$ cat config.mk
export PLATFORM = ihp-sg13g2
export DESIGN_NAME = gcbp_sync_detect
export DESIGN_NICKNAME = d
export VERILOG_FILES = /design/src/rtl/gcbp_sync_detect_pkg.sv /design/src/rtl/gcbp_sync_detect_cnt_step.sv /design/src/rtl/gcbp_sync_detect.sv
export SDC_FILE = /design/constraint.sdc
export NUM_CORES = 1
export LEC_CHECK = 0
export BUFFER_PORTS_ARGS = -buffer_cell sg13g2_buf_2
export CAP_MARGIN = 10
export CORE_MARGIN = 25
export CORE_UTILIZATION = 55
export CTS_BUF_LIST = sg13g2_buf_2 sg13g2_buf_4 sg13g2_buf_8
export CTS_CLUSTER_DIAMETER = 100
export DETAILED_ROUTE_END_ITERATION = 12
export PLACE_DENSITY = 0.91
export SKIP_LAST_GASP = 1
export SYNTH_ARGS = -nofsm -noshare
export SYNTH_HDL_FRONTEND = slang
export SYNTH_SLANG_ARGS = --single-unit
export TNS_END_PERCENT = 20
$ cat constraint.sdc
create_clock -name i_clk -period 2.4 [get_ports i_clk]
set_input_delay 0.36 -clock i_clk [delete_from_list [all_inputs] [get_ports i_clk]]
set_output_delay 0.36 -clock i_clk [all_outputs]
set_load 0.03 [all_outputs]
$ cat src/rtl/gcbp_sync_detect_pkg.sv
`default_nettype none
// ============================================================================
// Module      : gcbp_pkg (package)
// Description : Shared types and constants for the video line-count sync
//               detector: tracker state enumeration, count-step
//               classification and the default line-count width.
// Revision    : 1.0 - initial release
// ============================================================================
package gcbp_pkg;

    // Default width of the incoming line count
    localparam int c_CNT_W_DEFAULT = 10;

    // Tracker state
    typedef enum logic [1:0] {
        ST_INIT   = 2'd0,
        ST_SEARCH = 2'd1,
        ST_LOCKED = 2'd2
    } sync_state_t;

    // Classification of a (previous, current) line-count pair
    typedef enum logic [2:0] {
        CLS_SAME     = 3'd0,
        CLS_STEP     = 3'd1,
        CLS_WRAP_OK  = 3'd2,
        CLS_WRAP_BAD = 3'd3,
        CLS_JUMP     = 3'd4
    } step_cls_t;

    // An illegal transition: forward jump by more than one, or wrap to nonzero
    function automatic logic cls_is_err(input step_cls_t cls);
        return (cls == CLS_WRAP_BAD) || (cls == CLS_JUMP);
    endfunction

    // Any backwards move of the count marks a frame boundary
    function automatic logic cls_is_wrap(input step_cls_t cls);
        return (cls == CLS_WRAP_OK) || (cls == CLS_WRAP_BAD);
    endfunction

endpackage
`default_nettype wire

$ cat src/rtl/gcbp_sync_detect_cnt_step.sv
`default_nettype none
// ============================================================================
// Module      : gcbp_cnt_step
// Description : Combinational classifier of a line-count transition.
//               Ports:
//                 i_prev  - previously accepted line count
//                 i_cur   - newly presented line count
//                 o_cls   - SAME / STEP / WRAP_OK / WRAP_BAD / JUMP
// Revision    : 1.0 - initial release
// ============================================================================
module gcbp_cnt_step
    import gcbp_pkg::*;
#(
    parameter int CNT_W = c_CNT_W_DEFAULT
) (
    input  logic [CNT_W-1:0] i_prev,
    input  logic [CNT_W-1:0] i_cur,
    output step_cls_t        o_cls
);

    // One extra bit so that prev = all-ones increments to 2^CNT_W rather
    // than aliasing onto zero; a count can never legally step past the top.
    logic [CNT_W:0] w_prev_inc;

    assign w_prev_inc = {1'b0, i_prev} + {{CNT_W{1'b0}}, 1'b1};

    always_comb begin
        o_cls = CLS_SAME;
        if (i_cur == i_prev) begin
            o_cls = CLS_SAME;
        end else if (i_cur < i_prev) begin
            o_cls = (i_cur == '0) ? CLS_WRAP_OK : CLS_WRAP_BAD;
        end else if ({1'b0, i_cur} == w_prev_inc) begin
            o_cls = CLS_STEP;
        end else begin
            o_cls = CLS_JUMP;
        end
    end

endmodule
`default_nettype wire

$ cat src/rtl/gcbp_sync_detect.sv
`default_nettype none
// ============================================================================
// Module      : gcbp_sync_detect
// Description : Watches the line count of a video timing source, pulses on
//               new lines / new frames / illegal count jumps, and declares
//               lock after LOCK_FRAMES consecutive clean frame wraps.
//               Ports:
//                 i_clk, i_resetn   - clock, synchronous active-low reset
//                 i_valid           - qualifies i_line_cnt
//                 i_line_cnt        - current line count
//                 o_new_line        - pulse: count changed
//                 o_new_frame       - pulse: count wrapped backwards
//                 o_skip_err        - pulse: illegal count transition
//                 o_locked          - level: timing stable
//                 o_frame_lines     - lines in last completed frame
//               Build option: define GCBP_SYNC_STATS_EN to enable the
//               frame-length statistics; otherwise o_frame_lines is 0.
// Revision    : 1.0 - initial release
// ============================================================================
module gcbp_sync_detect
    import gcbp_pkg::*;
#(
    parameter int CNT_W       = c_CNT_W_DEFAULT,
    parameter int LOCK_FRAMES = 2
) (
    input  logic             i_clk,
    input  logic             i_resetn,
    input  logic             i_valid,
    input  logic [CNT_W-1:0] i_line_cnt,
    output logic             o_new_line,
    output logic             o_new_frame,
    output logic             o_skip_err,
    output logic             o_locked,
    output logic [CNT_W:0]   o_frame_lines
);

    localparam logic [4:0] c_LOCK_FRAMES = 5'(LOCK_FRAMES);

    sync_state_t      r_state;
    logic [CNT_W-1:0] r_prev;
    logic [3:0]       r_good;
    logic             r_new_line;
    logic             r_new_frame;
    logic             r_skip_err;
    logic             r_locked;

    step_cls_t        w_cls;
    logic             w_change;
    logic             w_wrap;
    logic             w_wrap_ok;
    logic             w_err;
    logic [4:0]       w_good_inc;
    logic [CNT_W:0]   w_frame_lines;

    gcbp_cnt_step #(
        .CNT_W (CNT_W)
    ) u_cnt_step (
        .i_prev (r_prev),
        .i_cur  (i_line_cnt),
        .o_cls  (w_cls)
    );

    assign w_change   = (w_cls != CLS_SAME);
    assign w_wrap     = cls_is_wrap(w_cls);
    assign w_wrap_ok  = (w_cls == CLS_WRAP_OK);
    assign w_err      = cls_is_err(w_cls);
    assign w_good_inc = {1'b0, r_good} + 5'd1;

    always_ff @(posedge i_clk) begin
        if (!i_resetn) begin
            r_state     <= ST_INIT;
            r_prev      <= '0;
            r_good      <= 4'd0;
            r_new_line  <= 1'b0;
            r_new_frame <= 1'b0;
            r_skip_err  <= 1'b0;
            r_locked    <= 1'b0;
        end else begin
            r_new_line  <= 1'b0;
            r_new_frame <= 1'b0;
            r_skip_err  <= 1'b0;
            // o_locked trails the state by one cycle, so lock/unlock becomes
            // visible the cycle after the wrap/error pulse that caused it.
            r_locked    <= (r_state == ST_LOCKED);

            if (i_valid) begin
                r_prev <= i_line_cnt;
                case (r_state)
                    ST_INIT: begin
                        // First sample only seeds the history; nothing to compare
                        r_state <= ST_SEARCH;
                    end
                    ST_SEARCH: begin
                        r_new_line  <= w_change;
                        r_new_frame <= w_wrap;
                        r_skip_err  <= w_err;
                        // Error is checked first so a bad wrap never counts
                        if (w_err) begin
                            r_good <= 4'd0;
                        end else if (w_wrap_ok) begin
                            if (w_good_inc >= c_LOCK_FRAMES) begin
                                r_state <= ST_LOCKED;
                                r_good  <= 4'd0;
                            end else begin
                                r_good <= w_good_inc[3:0];
                            end
                        end
                    end
                    ST_LOCKED: begin
                        r_new_line  <= w_change;
                        r_new_frame <= w_wrap;
                        r_skip_err  <= w_err;
                        if (w_err) begin
                            r_state <= ST_SEARCH;
                            r_good  <= 4'd0;
                        end
                    end
                    default: begin
                        r_state <= ST_INIT;
                    end
                endcase
            end
        end
    end

`ifdef GCBP_SYNC_STATS_EN
    logic [CNT_W:0] r_max_line;
    logic [CNT_W:0] r_frame_lines;

    always_ff @(posedge i_clk) begin
        if (!i_resetn) begin
            r_max_line    <= '0;
            r_frame_lines <= '0;
        end else if (i_valid) begin
            // Highest line seen since the last frame boundary
            if ((r_state == ST_INIT) || w_wrap) begin
                r_max_line <= {1'b0, i_line_cnt};
            end else if ({1'b0, i_line_cnt} > r_max_line) begin
                r_max_line <= {1'b0, i_line_cnt};
            end
            // Only a clean wrap closes a frame; a bad wrap keeps the old value
            if ((r_state != ST_INIT) && w_wrap_ok) begin
                r_frame_lines <= {1'b0, r_prev} + {{CNT_W{1'b0}}, 1'b1};
            end
        end
    end

    assign w_frame_lines = r_frame_lines;
`else
    assign w_frame_lines = '0;
`endif

    assign o_new_line    = r_new_line;
    assign o_new_frame   = r_new_frame;
    assign o_skip_err    = r_skip_err;
    assign o_locked      = r_locked;
    assign o_frame_lines = w_frame_lines;

endmodule
`default_nettype wire

==> Yosys cells after proc, flatten, opt, wreduce, memory -nomap -nowiden <==
Index checks and enable logic that the tools add are counted.
Widths: inputs -> output; s select.
{ "classes": {"add_sub_neg": 2, "multipliers": 0, "div_mod_pow": 0, "n_lt_le_gt_ge": 2, "eq_ne": 12, "shifts": 0, "mux": 14, "n_bitwise": 0, "n_reduce_logical": 10} }
{ "ops": {"columns": ["op", "count"], "rows": [
  ["$mux 4", 4],
  ["$add 10x1->11 const B", 1],
  ["$eq 10x11->1", 1],
  ["$eq 10x10->1", 1],
  ["$logic_not 10->1", 1],
  ["$lt 10x10->1", 1],
  ["$mux 3", 3],
  ["$mux 2", 4],
  ["$ne 2x2->1 const B", 4],
  ["$pmux 4 s2", 1],
  ["$eq 3x2->1 const B", 2],
  ["$pmux 2 s3", 1],
  ["$add 4x1->5 const B", 1],
  ["$ge 5x2->1 const B", 1],
  ["$reduce_and 5->1", 1],
  ["$reduce_and 4->1", 1],
  ["$eq 3x3->1 const B", 1],
  ["$ne 3x3->1 const B", 1],
  ["$reduce_and 3->1", 1],
  ["$reduce_bool 3->1", 1],
  ["$eq 2x1->1 const B", 1],
  ["$eq 2x2->1 const B", 1],
  ["$logic_not 2->1", 1],
  ["$logic_or 1x1->1", 2],
  ["other kinds (3)", 3]
]} }
{ "totals": {"ff_bits": 20, "latchBits": 0, "ramBits": 0, "rom_bits": 0, "word_cells": 47, "n_memories": 0} }

==> Logic depth before layout (Yosys ltp) <==
Gate-level depths: netlist of run 1.
{ "logic_depth": {"word_depth": 9, "depth_mapped": 6, "depth_no_buf": 6} }

==> Hierarchy <==
From an unflattened synthesis of run 1, not the netlist that was laid out.
{ "unflattened": {"cells_unflattened": 181, "hier_area_um2": 2418.5} }
{ "modules_own_cells": {"columns": ["mod", "n_inst", "cells_each", "area_each_um2", "seq_area_each_um2"], "rows": [
  ["gcbp_sync_detect", 1, 99, 1549.5, 832.8],
  ["gcbp_cnt_step", 1, 82, 869.0, 0.0]
]} }

==> Worst setup path before layout of run 1 <==
OpenSTA, ideal clock, no wires.
{ "synth_path": {"kind": "input -> register", "startpoint": "input port i_line_cnt[2]", "endpoint": "register r_state[0]", "setup_ps": 117, "arrival_ps": 1218, "setup_slack_ps": 1064, "stages": 6, "path_buffers": 0, "cell_sequence": "xor2_1 -> or4_2 -> nor4_2 -> nor2_2 -> a221oi_1 -> a21o_1"} }
{ "synth_via": {"elab_chain_cells": 8, "word_cells_on_any_way": 16, "cone_classes": "order compare (1); eq/ne (8); mux (4); reduce/logical (3)"} }
{ "synth_rtl": {"columns": ["element", "line", "text"], "rows": [
  ["from (decl)", "gcbp_sync_detect.sv:29", "input logic [CNT_W-1:0] i_line_cnt,"],
  ["parallel branches: the longest is 3 deep, another holds $lt 10x10->1", null, null],
  ["$mux 3 (*)", "gcbp_sync_detect_cnt_step.sv:29", "if (i_cur == i_prev) begin"],
  ["$eq 3x2->1 or $eq 3x3->1 (tied branches)", "gcbp_sync_detect_pkg.sv:32", "return (cls == CLS_WRAP_BAD) || (cls == CLS_JUMP);"],
  ["$logic_or 1x1->1", "gcbp_sync_detect_pkg.sv:32", null],
  ["$ne 2x2->1 (no source line)", null, null],
  ["$reduce_and 5->1 (no source line) (*)", null, null],
  ["to (signal assigned)", "gcbp_sync_detect.sv:71", "r_state <= ST_INIT;"],
  ["to (signal assigned)", "gcbp_sync_detect.sv:91", "r_state <= ST_SEARCH;"],
  ["to (signal assigned)", "gcbp_sync_detect.sv:102", "r_state <= ST_LOCKED;"],
  ["to (decl)", "gcbp_sync_detect.sv:39", "sync_state_t r_state;"]
]} }
Mark *: on every way between the ends.
A chain may end at the register's enable or synchronous reset.

==> Worst setup path after layout of run 1 <==
{ "layout_path": {"startpoint": "register r_prev[8]", "endpoint": "register r_state[0]"} }
{ "layout_via": {"elab_chain_cells": 9, "word_cells_on_any_way": 15, "cone_classes": "add/sub (1); order compare (1); eq/ne (8); mux (3); reduce/logical (2)"} }
{ "layout_rtl": {"columns": ["element", "line", "text"], "rows": [
  ["from (decl)", "gcbp_sync_detect.sv:40", "logic [CNT_W-1:0] r_prev;"],
  ["from (signal assigned)", "gcbp_sync_detect.sv:87", "r_prev <= i_line_cnt;"],
  ["$add 10x1->11", "gcbp_sync_detect_cnt_step.sv:25", "assign w_prev_inc = {1'b0, i_prev} + {{CNT_W{1'b0}}, 1'b1};"],
  ["$eq 10x11->1", "gcbp_sync_detect_cnt_step.sv:33", "end else if ({1'b0, i_cur} == w_prev_inc) begin"],
  ["$mux 3", "gcbp_sync_detect_cnt_step.sv:33", null],
  ["$mux 3", "gcbp_sync_detect_cnt_step.sv:31", "end else if (i_cur < i_prev) begin"],
  ["$mux 3 (*)", "gcbp_sync_detect_cnt_step.sv:29", null],
  ["$eq 3x2->1 or $eq 3x3->1 (tied branches)", "gcbp_sync_detect_pkg.sv:32", null],
  ["$logic_or 1x1->1", "gcbp_sync_detect_pkg.sv:32", null],
  ["$ne 2x2->1 (no source line)", null, null],
  ["$reduce_and 5->1 (no source line) (*)", null, null]
]} }
Mark *: on every way between the ends. The rest lies on a longest branch, timed or not.

==> results.yml, run 1 <==
worst_setup_path:
  startpoint_type: "flop"
  rr_worst_depth: 6
  worstSetupPathDepth: 6
  crit_family: "simple AND/OR/NAND/NOR gates"
  crit_path_cell_trace: "xnor2_1 > nand4_1 > nor4_2 > nor2_2 > a221oi_1 > a21o_1"
  worst_ep_required_time_ns: 2.47
  worst-path-buf-inv: 0
  cp_slowest_stage_delay_ns: 0.26
  worstSetupPathType: "flop to flop"
  slowest_stage: "dfrbpq_1"
  path_max_fanout: 7
  setup.worst_path.end_class: "flop"
  arrival_ns: 1.47
hold_path:
  hold_path.class: "flop to flop"
  hold_depth: 2
logic_synthesis:
  syn_area_mm2: 0.00232
  ys_top_cells_by_count: "nand2_1, a21oi_1, dfrbpq_1"
  synth.top_cell.area_share_pct: 35.9
  syn-instance-count: 174
  yosysWarnings: 1
  ys_seq_area_share_pct: 35.9
  ys_ff_latch: 17
  synth_area_leaders: "dfrbpq_1, a21oi_1, nand2_1"
  synth.largest_area_cell: "dfrbpq_1"
  synth.distinct_cells: 29
  avgSynthCellArea_um2: 13.3
  yosysMostFrequentCell: "nand2_1"
  ys.flop_type: "dfrbpq_1"
routing:
  detail_route.iter0.violations: 97
  routed_via_density: 5.70
  wl_metal4_um: 222
  dr.pass1.iters: 4
  drc: 0
  wl_metal3_um: 1970
  vias: 1215
  wirelength_um: 4400
  metal2_length_um: 2210
  routed.top_layer: "Metal4"
  ant_nets: 0
  wl_per_cell_um: 20.7
sta:
  tightestPinTransition_ns: 0.215
  slew_violations: 0
  fin_worst_hold_slack_ns: 0.352
  fin_worst_skew_ns: 0.00561
  hold_viol: 0
  post-route-period-util_pct: 58.4
  setup_viol: 0
  fin_tns_setup_ns: 0
  maxSlewHeadroom_pct: 91.4
  drv_fanout: 0
  fmax_ghz: 0.714
  min_period_ns: 1.40
  rsz0062_at_grt: "false"
power_and_ir_drop:
  pwr-share-clk_pct: 18.3
  pwr_density_cell_mw_per_mm2: 230
  power_switching_w: 0.000131
  seqPwrFrac_pct: 66.7
  power.share.switching_pct: 21.6
  pwr-share-comb_pct: 15.1
  power.internal_w: 0.000476
  peakVddDrop_mv: 2.45
  p_leak_nw: 85.6
place:
  portBuffers: 16
  gp_congestion: 0.557
  post-dp-hpwl_um: 3520
clocking:
  cts_buffers: 5
  cts_sinks: 17
  ctsHoldBuffers: 0
  clock_path_buffers: 2
  cts_tree: "done"
  clock-root-buffer: "buf_2"
  ctsResizeCount: 0
  clkSlewWorstSetupHoldPaths_ns: 0.06
  worstSkewPairLatency_ns: 0.19
  cts_setup_buffers: 0
  h-tree-depth: 2
layout:
  finalNetCount: 225
  fin_util_pct: 67.8
  synthToLayoutAreaGrowth_pct: 13.6
  diodes: 0
  drive_gt1_share_pct: 11.3
global_routing:
  grt_max_degree: 9
  grt.overflow.total: 0
  grt_use_total_pct: 4.95
  grt_pass1_vias: 1166
  antenna_found_initial: 0
  grt_first_pass_wirelength_um: 7110
floorplanning:
  initial_utilization_pct: 59.7
  ios: 28
  coreArea_mm2: 0.00389
  die-area_mm2: 0.0132
  die_x_um: 115
  tap_cells: 0
  rows: 16
  fp.dieH_um: 115
status:
  status: "complete, no violations"
job:
  drv_cap: 0
## flip-flops by register name, indices dropped and copies added (netlist names)
| register | flops |
|---|---|
| r_prev | 10 |
| o_skip_err | 1 |
| r_state | 2 |
| r_good | 1 |
| o_new_line | 1 |
| o_new_frame | 1 |
| o_locked | 1 |
## cells by family (layout without fill, tap and decap cells)
| kind of cell | after synthesis | count (layout) | share of synthesized area (%) |
|---|---|---|---|
| buffers and inverters | 25 | 38 | 7.11 |
| muxes | 1 | 1 | 0.781 |
| DFF | 17 | 17 | 35.9 |
| xor gates and xnor gates | 11 | 11 | 6.87 |
| and+or+nand+nor | 82 | 82 | 33.0 |
| other | 2 | 28 | 0.625 |
| AOI/OAI and AO/OA | 36 | 36 | 15.8 |
## layer usage
layer	track usage (%)	vias up
Metal4	0.184	0
Metal1	-	639
Metal2	12.9	527
Metal5	0	-
Metal3	7.40	49
## worst paths after layout
path | start | slack, ns | to
worst max-delay path | r_prev[8] | 1.0 | r_state[0]
worst min-delay path | r_prev[5] | 0.35 | r_prev[5]
worst max register to register | r_prev[8] | 1.0 | r_state[0]
worst min register to register | r_prev[5] | 0.35 | r_prev[5]
## cell usage in the layout (no fill, tap or decap)
cell / count
buf_2: 21
nand2_1: 20
a21oi_1: 19
dfrbpq_1: 17
tiehi: 17
nand2b_1: 15
nor2b_1: 14
inv_1: 12
tielo: 11
o21ai_1: 8
nor2_1: 7
xnor2_1: 6
xor2_1: 5
a21o_1: 5
buf_1: 5
nand3_1: 4
a221oi_1: 4
nor4_1: 4
nand3b_1: 3
and2_1: 3
and3_1: 2
and4_1: 2
nand4_1: 2
or3_1: 1
mux2_1: 1
or4_2: 1
or4_1: 1
nor3_1: 1
nor4_2: 1
nor2_2: 1
## final cells by class
| class | count | area (µm²) |
|---|---|---|
| Clock buffer | 5 | 45.4 |
| Clock inverter | 3 | 16.3 |
| Fill cell | 212 | 1250 |
| Inverter | 9 | 49.0 |
| Multi-Input combinational cell | 130 | 1310 |
| Sequential cell | 17 | 833 |
| Tie cell | 28 | 203 |
| Timing Repair Buffer | 21 | 181 |
## per-stage QoR
| stage | worst slack [ns] | cells | total power (W) | instance area, µm² |
|---|---|---|---|---|
| finish | 0.999 | 213 | 0.000607 | 2640 |
| global route | 0.853 | 213 | 0.000636 | 2640 |
| CTS | 1.01 | 213 | 0.000609 | 2640 |
| detailed placement | 0.847 | 205 | 0.000499 | 2580 |
| global placement | 0.937 | 205 | 0.000495 | 2580 |
| floorplan | 1.06 | 200 | 0.000476 | 2510 |
## power by group through the flow
stage | logic, W | clock network [W] | registers, W
finish | 0.0000914 | 0.000111 | 0.000404
global route | 0.000101 | 0.000131 | 0.000405
CTS | 0.0000888 | 0.000116 | 0.000404
detailed placement | 0.0000884 | 0 | 0.000410
global placement | 0.0000858 | 0 | 0.000409
floorplan | 0.0000661 | 0 | 0.000410
## tightest hold or removal path, delay by kind of cell (launching register included)
kind	cells	cell delay [ns]
AOI/OAI and AO/OA	1	0.05
and+or+nand+nor	1	0.05
DFF	1	0.22
Power figures use the tool's default switching activity.
==> inputs of run 2 (changes only) <==
--- a/config.mk
+++ b/config.mk
@@ -5,6 +5,7 @@
 export SDC_FILE = /design/constraint.sdc
 export NUM_CORES = 1
 export LEC_CHECK = 0
+export ABC_AREA = 1
 export BUFFER_PORTS_ARGS = -buffer_cell sg13g2_buf_2
 export CAP_MARGIN = 10
 export CORE_MARGIN = 25
==> constraint.sdc (replaced) <==
create_clock -name i_clk -period 1.3 [get_ports i_clk]
set_input_delay 0.195 -clock i_clk [delete_from_list [all_inputs] [get_ports i_clk]]
set_output_delay 0.195 -clock i_clk [all_outputs]
set_load 0.03 [all_outputs]
==> run 2 against run 1 <==
  * The run now ends with setup timing unresolved
  * Hold slack got worse by 0.14 ns
  * Non-clock buffer count rose by 46
  * Power rose by 100%
  * Flip-flop and latch count did not move
==> results.yml, run 2 <==
status:
  status: "finished with violations"
  violations: "setup timing"
logic_synthesis:
  synth.distinct_cells: 28
  synth.largest_area_cell: "dfrbpq_1"
  yosysMostFrequentCell: "nand2_1"
  ys_seq_area_share_pct: 35.6
  syn-instance-count: 195
  ys_top_cells_by_count: "nand2_1, inv_1, nor2_1"
  ys.flop_type: "dfrbpq_1"
  yosysWarnings: 1
  avgSynthCellArea_um2: 12.0
  synth_area_leaders: "dfrbpq_1, nand2_1, nor2_1"
  ys_ff_latch: 17
  synth.top_cell.area_share_pct: 35.6
  syn_area_mm2: 0.00234
routing:
  detail_route.iter0.violations: 111
  ant_nets: 0
  vias: 1412
  wirelength_um: 4990
  drc: 0
  wl_metal3_um: 1840
  wl_per_cell_um: 17.8
  dr.pass1.iters: 4
  metal2_length_um: 2860
  wl_metal4_um: 292
  routed_via_density: 5.02
sta:
  fmax_ghz: 0.720
  hold_viol: 0
  min_period_ns: 1.39
  fin_worst_skew_ns: 0.00767
  maxSlewHeadroom_pct: 92.3
  post-route-period-util_pct: 107
  slew_violations: 0
  drv_fanout: 0
  fin_tns_setup_ns: -0.225
  tightestPinTransition_ns: 0.193
  rsz0062_at_grt: "true"
  setup_viol: 4
  setup_ws_ns: -0.0881
clocking:
  worstSkewPairLatency_ns: 0.19
  cts_tree: "done"
  h-tree-depth: 2
  clkSlewWorstSetupHoldPaths_ns: 0.06
  ctsHoldBuffers: 0
  clock-root-buffer: "buf_2"
  clock_path_buffers: 2
  cts_sinks: 17
  cts_buffers: 5
hold_path:
  hold_path.class: "primary input to flop"
  worstHoldStart: "i_resetn"
  holdPathEnd: "r_prev[1]"
  hold_depth: 3
layout:
  final_common_cell: "buf_1"
  finalNetCount: 293
  fillers: 182
  largest_reg_flops: 10
  drive_gt1_share_pct: 19.9
  diodes: 0
  multi_input_area_mm2: 0.00127
  synthToLayoutAreaGrowth_pct: 30.5
  fin_util_pct: 78.0
  largest_registers: "r_prev x10, r_state x2"
  regMostFlops: "r_prev"
  layout_common_cells: "buf_1, inv_1, nand2_1"
  register_area_um2: 844
power_and_ir_drop:
  peakVddDrop_mv: 2.97
  p_leak_nw: 68.7
  pwr_density_cell_mw_per_mm2: 397
global_routing:
  grt_use_total_pct: 5.22
  antenna_found_initial: 0
  grt_max_degree: 9
  grt_pass1_vias: 1395
  grt_first_pass_wirelength_um: 8200
  grt.overflow.total: 0
worst_setup_path:
  worstSetupPathType: "flop to flop"
  startpoint_type: "flop"
  r2r_start: "r_prev[1]"
  rrSetupSlack_ns: -0.09
  setup.worst_path.end_class: "flop"
  path_max_fanout: 4
  rr_worst_depth: 14
  worst_ep_required_time_ns: 1.37
  arrival_ns: 1.46
  timing.rr.end: "r_good[0]"
floorplanning:
  fp.dieH_um: 115
  tap_cells: 0
  rows: 16
  die_x_um: 115
  ios: 28
  initial_utilization_pct: 59.8
  coreArea_mm2: 0.00392
  die-area_mm2: 0.0133
job:
  drv_cap: 0
place:
  gp_congestion: 0.468
  portBuffers: 16
  post-dp-hpwl_um: 4040
  pre_cts_slack_ns: -0.128
## run 2: changes by cell type in the layout (fill, tap and decap cells not counted), sizes merged, moves of 4 or more
cell and delta:
nor2b -9, a21o -5, inv +18, o21ai +8
buf +46, nand3 +7, nand2b -14, nor2 +15
nor3 +8, a221oi -4, nand2 +19
## run 2: how the worst max path moves through the flow
stage             startpoint  depth (start not counted)         to
2_1_floorplan      r_prev[0]                         13  r_good[0]
3_3_place_gp   i_line_cnt[3]                         12  r_good[0]
3_5_place_dp   i_line_cnt[9]                         13  r_good[0]
4_1_cts            r_prev[1]                         14  r_good[0]
5_1_grt            r_prev[1]                         13  r_good[0]
6_report           r_prev[1]                         14  r_good[0]
## run 2: timing repair
item / in CTS / in global routing
setup buffers: 1 / 4
gates resized for setup: 6 / 10
pin swaps: 5 / 5
endpoints found under the setup margin: 3 / 4
endpoints found under the hold margin: 0 / 0
## run 2: logic make-up after synthesis
logic type	synth area share [%]
simple gates	35.5
other cells	0.620
xor+xnor	4.34
flops	35.6
compound gates	12.6
buf+inv	11.4
## run 2: cell type report
cell class	instances	area share [%]
Multi-Input combinational cell	134	41.7
Sequential cell	17	27.6
Clock buffer	5	1.48
Timing Repair Buffer	67	17.2
Clock inverter	3	0.534
Inverter	27	4.87
Tie cell	28	6.65
## run 2: critical path, cell delays in order, from the launching register on
cell,delay (ns)
dfrbpq_2,0.22
nand3_1,0.13
buf_2,0.12
nand2_1,0.04
nand2_1,0.06
nor3_2,0.09
nand2_2,0.07
nor3_2,0.10
nand2_2,0.07
nand3_1,0.07
buf_1,0.10
nand2_1,0.05
nand3_1,0.05
nand2_1,0.06
nor2b_2,0.05
## run 2: routing by layer
layer   track usage [%]  part of all wire [%]
Metal5                0                     0
Metal4            0.340                   5.9
Metal3             6.86                    37
Metal2             14.7                    57
## run 2: per-stage QoR
step | instance area, µm² | hold WS (ns) | power [W] | cells
final | 3060 | 0.214 | 0.00121 | 281
after floorplan | 2530 | 0.264 | 0.000922 | 221
after CTS | 2990 | 0.204 | 0.00120 | 277
after global placement | 2900 | 0.278 | 0.000987 | 268
after detailed placement | 2900 | 0.279 | 0.000995 | 268
after global routing | 3060 | 0.204 | 0.00127 | 281
## run 2: power by group
| part | switching [W] | internal (W) | total (W) |
|---|---|---|---|
| Sequential | 0.0000152 | 0.000743 | 0.000758 |
| Clock | 0.000128 | 0.0000836 | 0.000211 |
| Combinational | 0.000154 | 0.0000911 | 0.000245 |
==> inputs of run 3 (changes only) <==
--- a/config.mk
+++ b/config.mk
@@ -5,7 +5,6 @@
 export SDC_FILE = /design/constraint.sdc
 export NUM_CORES = 1
 export LEC_CHECK = 0
-export ABC_AREA = 1
 export BUFFER_PORTS_ARGS = -buffer_cell sg13g2_buf_2
 export CAP_MARGIN = 10
 export CORE_MARGIN = 25
@@ -13,6 +12,7 @@
 export CTS_BUF_LIST = sg13g2_buf_2 sg13g2_buf_4 sg13g2_buf_8
 export CTS_CLUSTER_DIAMETER = 100
 export DETAILED_ROUTE_END_ITERATION = 12
+export HOLD_SLACK_MARGIN = 0.1
 export PLACE_DENSITY = 0.91
 export SKIP_LAST_GASP = 1
 export SYNTH_ARGS = -nofsm -noshare
==> run 3 against run 2 <==
  * The run now ends clean
  * Clock power rose by 3%
  * Die area fell by 0.49%
  * Critical path depth fell by 6
==> results.yml, run 3 (synthesis gave the netlist of run 1 again) <==
layout:
  final_common_cell: "buf_1"
  fin_util_pct: 73.3
  final_cells: 239
  largest_reg_flops: 10
  fin_area_mm2: 0.00285
  finalNetCount: 251
  largest_registers: "r_prev x10, r_state x2"
  synthToLayoutAreaGrowth_pct: 22.8
  fillers: 205
  drive_gt1_share_pct: 14.2
  diodes: 0
  regMostFlops: "r_prev"
  layout_common_cells: "buf_1, buf_2, nand2_1"
power_and_ir_drop:
  p_leak_nw: 74.2
  power_switching_w: 0.000260
  pwr_density_cell_mw_per_mm2: 404
  power.internal_w: 0.000892
  power.share.switching_pct: 22.6
  pwr-share-clk_pct: 18.8
  seqPwrFrac_pct: 64.3
  pwr-share-comb_pct: 16.9
  peakVddDrop_mv: 4.29
floorplanning:
  coreArea_mm2: 0.00389
  rows: 16
  fp.dieH_um: 115
  tap_cells: 0
  die-area_mm2: 0.0132
  initial_utilization_pct: 59.7
  ios: 28
  die_x_um: 115
hold_path:
  hold_path.class: "primary input to flop"
worst_setup_path:
  arrival_ns: 1.34
  crit_family: "simple AND/OR/NAND/NOR gates"
  startpoint_type: "flop"
  worstSetupPathType: "flop to flop"
  crit_path_cell_trace: "xnor2_1 > nand4_1 > buf_2 > nor4_2 > nor2_2 > buf_2 > o21ai_1 > o21ai_1"
  worst-path-buf-inv: 2
  slowest_stage: "dfrbpq_1"
  worst_ep_required_time_ns: 1.37
  cp_slowest_stage_delay_ns: 0.20
  path_max_fanout: 4
  setup.worst_path.end_class: "flop"
clocking:
  worstSkewPairLatency_ns: 0.20
  cts_buffers: 5
  cts_sinks: 17
  cts_tree: "done"
  h-tree-depth: 2
  clkSlewWorstSetupHoldPaths_ns: 0.07
  clock-root-buffer: "buf_2"
  clock_path_buffers: 2
global_routing:
  grt_use_total_pct: 5.36
  grt_max_degree: 9
  antenna_found_initial: 0
  grt_first_pass_wirelength_um: 7650
  grt_pass1_vias: 1266
  grt.overflow.total: 0
routing:
  wl_metal4_um: 221
  ant_nets: 0
  metal2_length_um: 2550
  routed_via_density: 5.58
  dr.pass1.iters: 4
  detail_route.iter0.violations: 118
  wirelength_um: 4890
  wl_per_cell_um: 20.4
  vias: 1334
  drc: 0
  wl_metal3_um: 2120
sta:
  maxSlewHeadroom_pct: 91.9
  setup_ws_ns: 0.0313
  tightestPinTransition_ns: 0.203
  setup_viol: 0
  fin_tns_setup_ns: 0
  drv_fanout: 0
  hold_viol: 0
  fmax_ghz: 0.788
  fin_worst_skew_ns: 0.0133
  rsz0062_at_grt: "true"
  min_period_ns: 1.27
  post-route-period-util_pct: 97.6
  slew_violations: 0
place:
  pre_cts_slack_ns: -0.00786
  dpl.cell_count: 224
  post-dp-hpwl_um: 3790
  portBuffers: 16
  gp_congestion: 0.559
  place_area_mm2: 0.00271
job:
  drv_cap: 0
status:
  status: "complete, no violations"
==> run 3: tightest hold or removal path, stage by stage <==
cell,delay (ns)
buf_2,0.08
o21ai_1,0.04
a21oi_1,0.03
==> run 3: layout make-up <==
type / instances / area, µm² / area share (%)
Multi-Input combinational cell: 130 / 1320 / 46.4
Sequential cell: 17 / 842 / 29.5
Timing Repair Buffer: 47 / 374 / 13.1
Tie cell: 28 / 203 / 7.12
Inverter: 9 / 49.0 / 1.72
Clock buffer: 5 / 45.4 / 1.59
Clock inverter: 3 / 16.3 / 0.573
==> run 3: repair_timing <==
action,in CTS,in global routing
setup buffers,0,7
pin swaps,0,8
endpoints found under the setup margin,1,4
hold buffers,0,0
resized for setup,1,8
==> run 3: final timing paths <==
kind                      to  slack [ns]       from  cells past startpoint
hold / removal     r_good[0]        0.19   i_resetn                      3
setup / recovery  r_state[1]        0.03  r_prev[6]                      8
hold reg to reg    r_prev[2]        0.35  r_prev[2]                      2
setup reg to reg  r_state[1]        0.03  r_prev[6]                      8
==> run 3: power groups by stage <==
stage	clock network (W)	logic, W	registers [W]
final	0.000217	0.000194	0.000741
after global placement	0	0.000176	0.000749
after floorplan	0	0.000122	0.000756
after CTS	0.000227	0.000183	0.000738
after detailed placement	0	0.000181	0.000750
after global routing	0.000252	0.000215	0.000741
==> run 3: per-stage QoR <==
step | power, W | hold slack [ns]
floorplan | 0.000878 | 0.282
global placement | 0.000925 | 0.331
detailed placement | 0.000931 | 0.346
CTS | 0.00115 | 0.173
global route | 0.00121 | 0.158
finish | 0.00115 | 0.186
==> run 3: routing by layer <==
metal | GRT usage [%] | part of all wire [%] | up-vias
Metal1 | - | - | 696
Metal2 | 14.1 | 52 | 590
Metal3 | 7.99 | 43 | 46
Metal4 | 0.0735 | 4.5 | 2
Metal5 | 0 | 0.020 | -
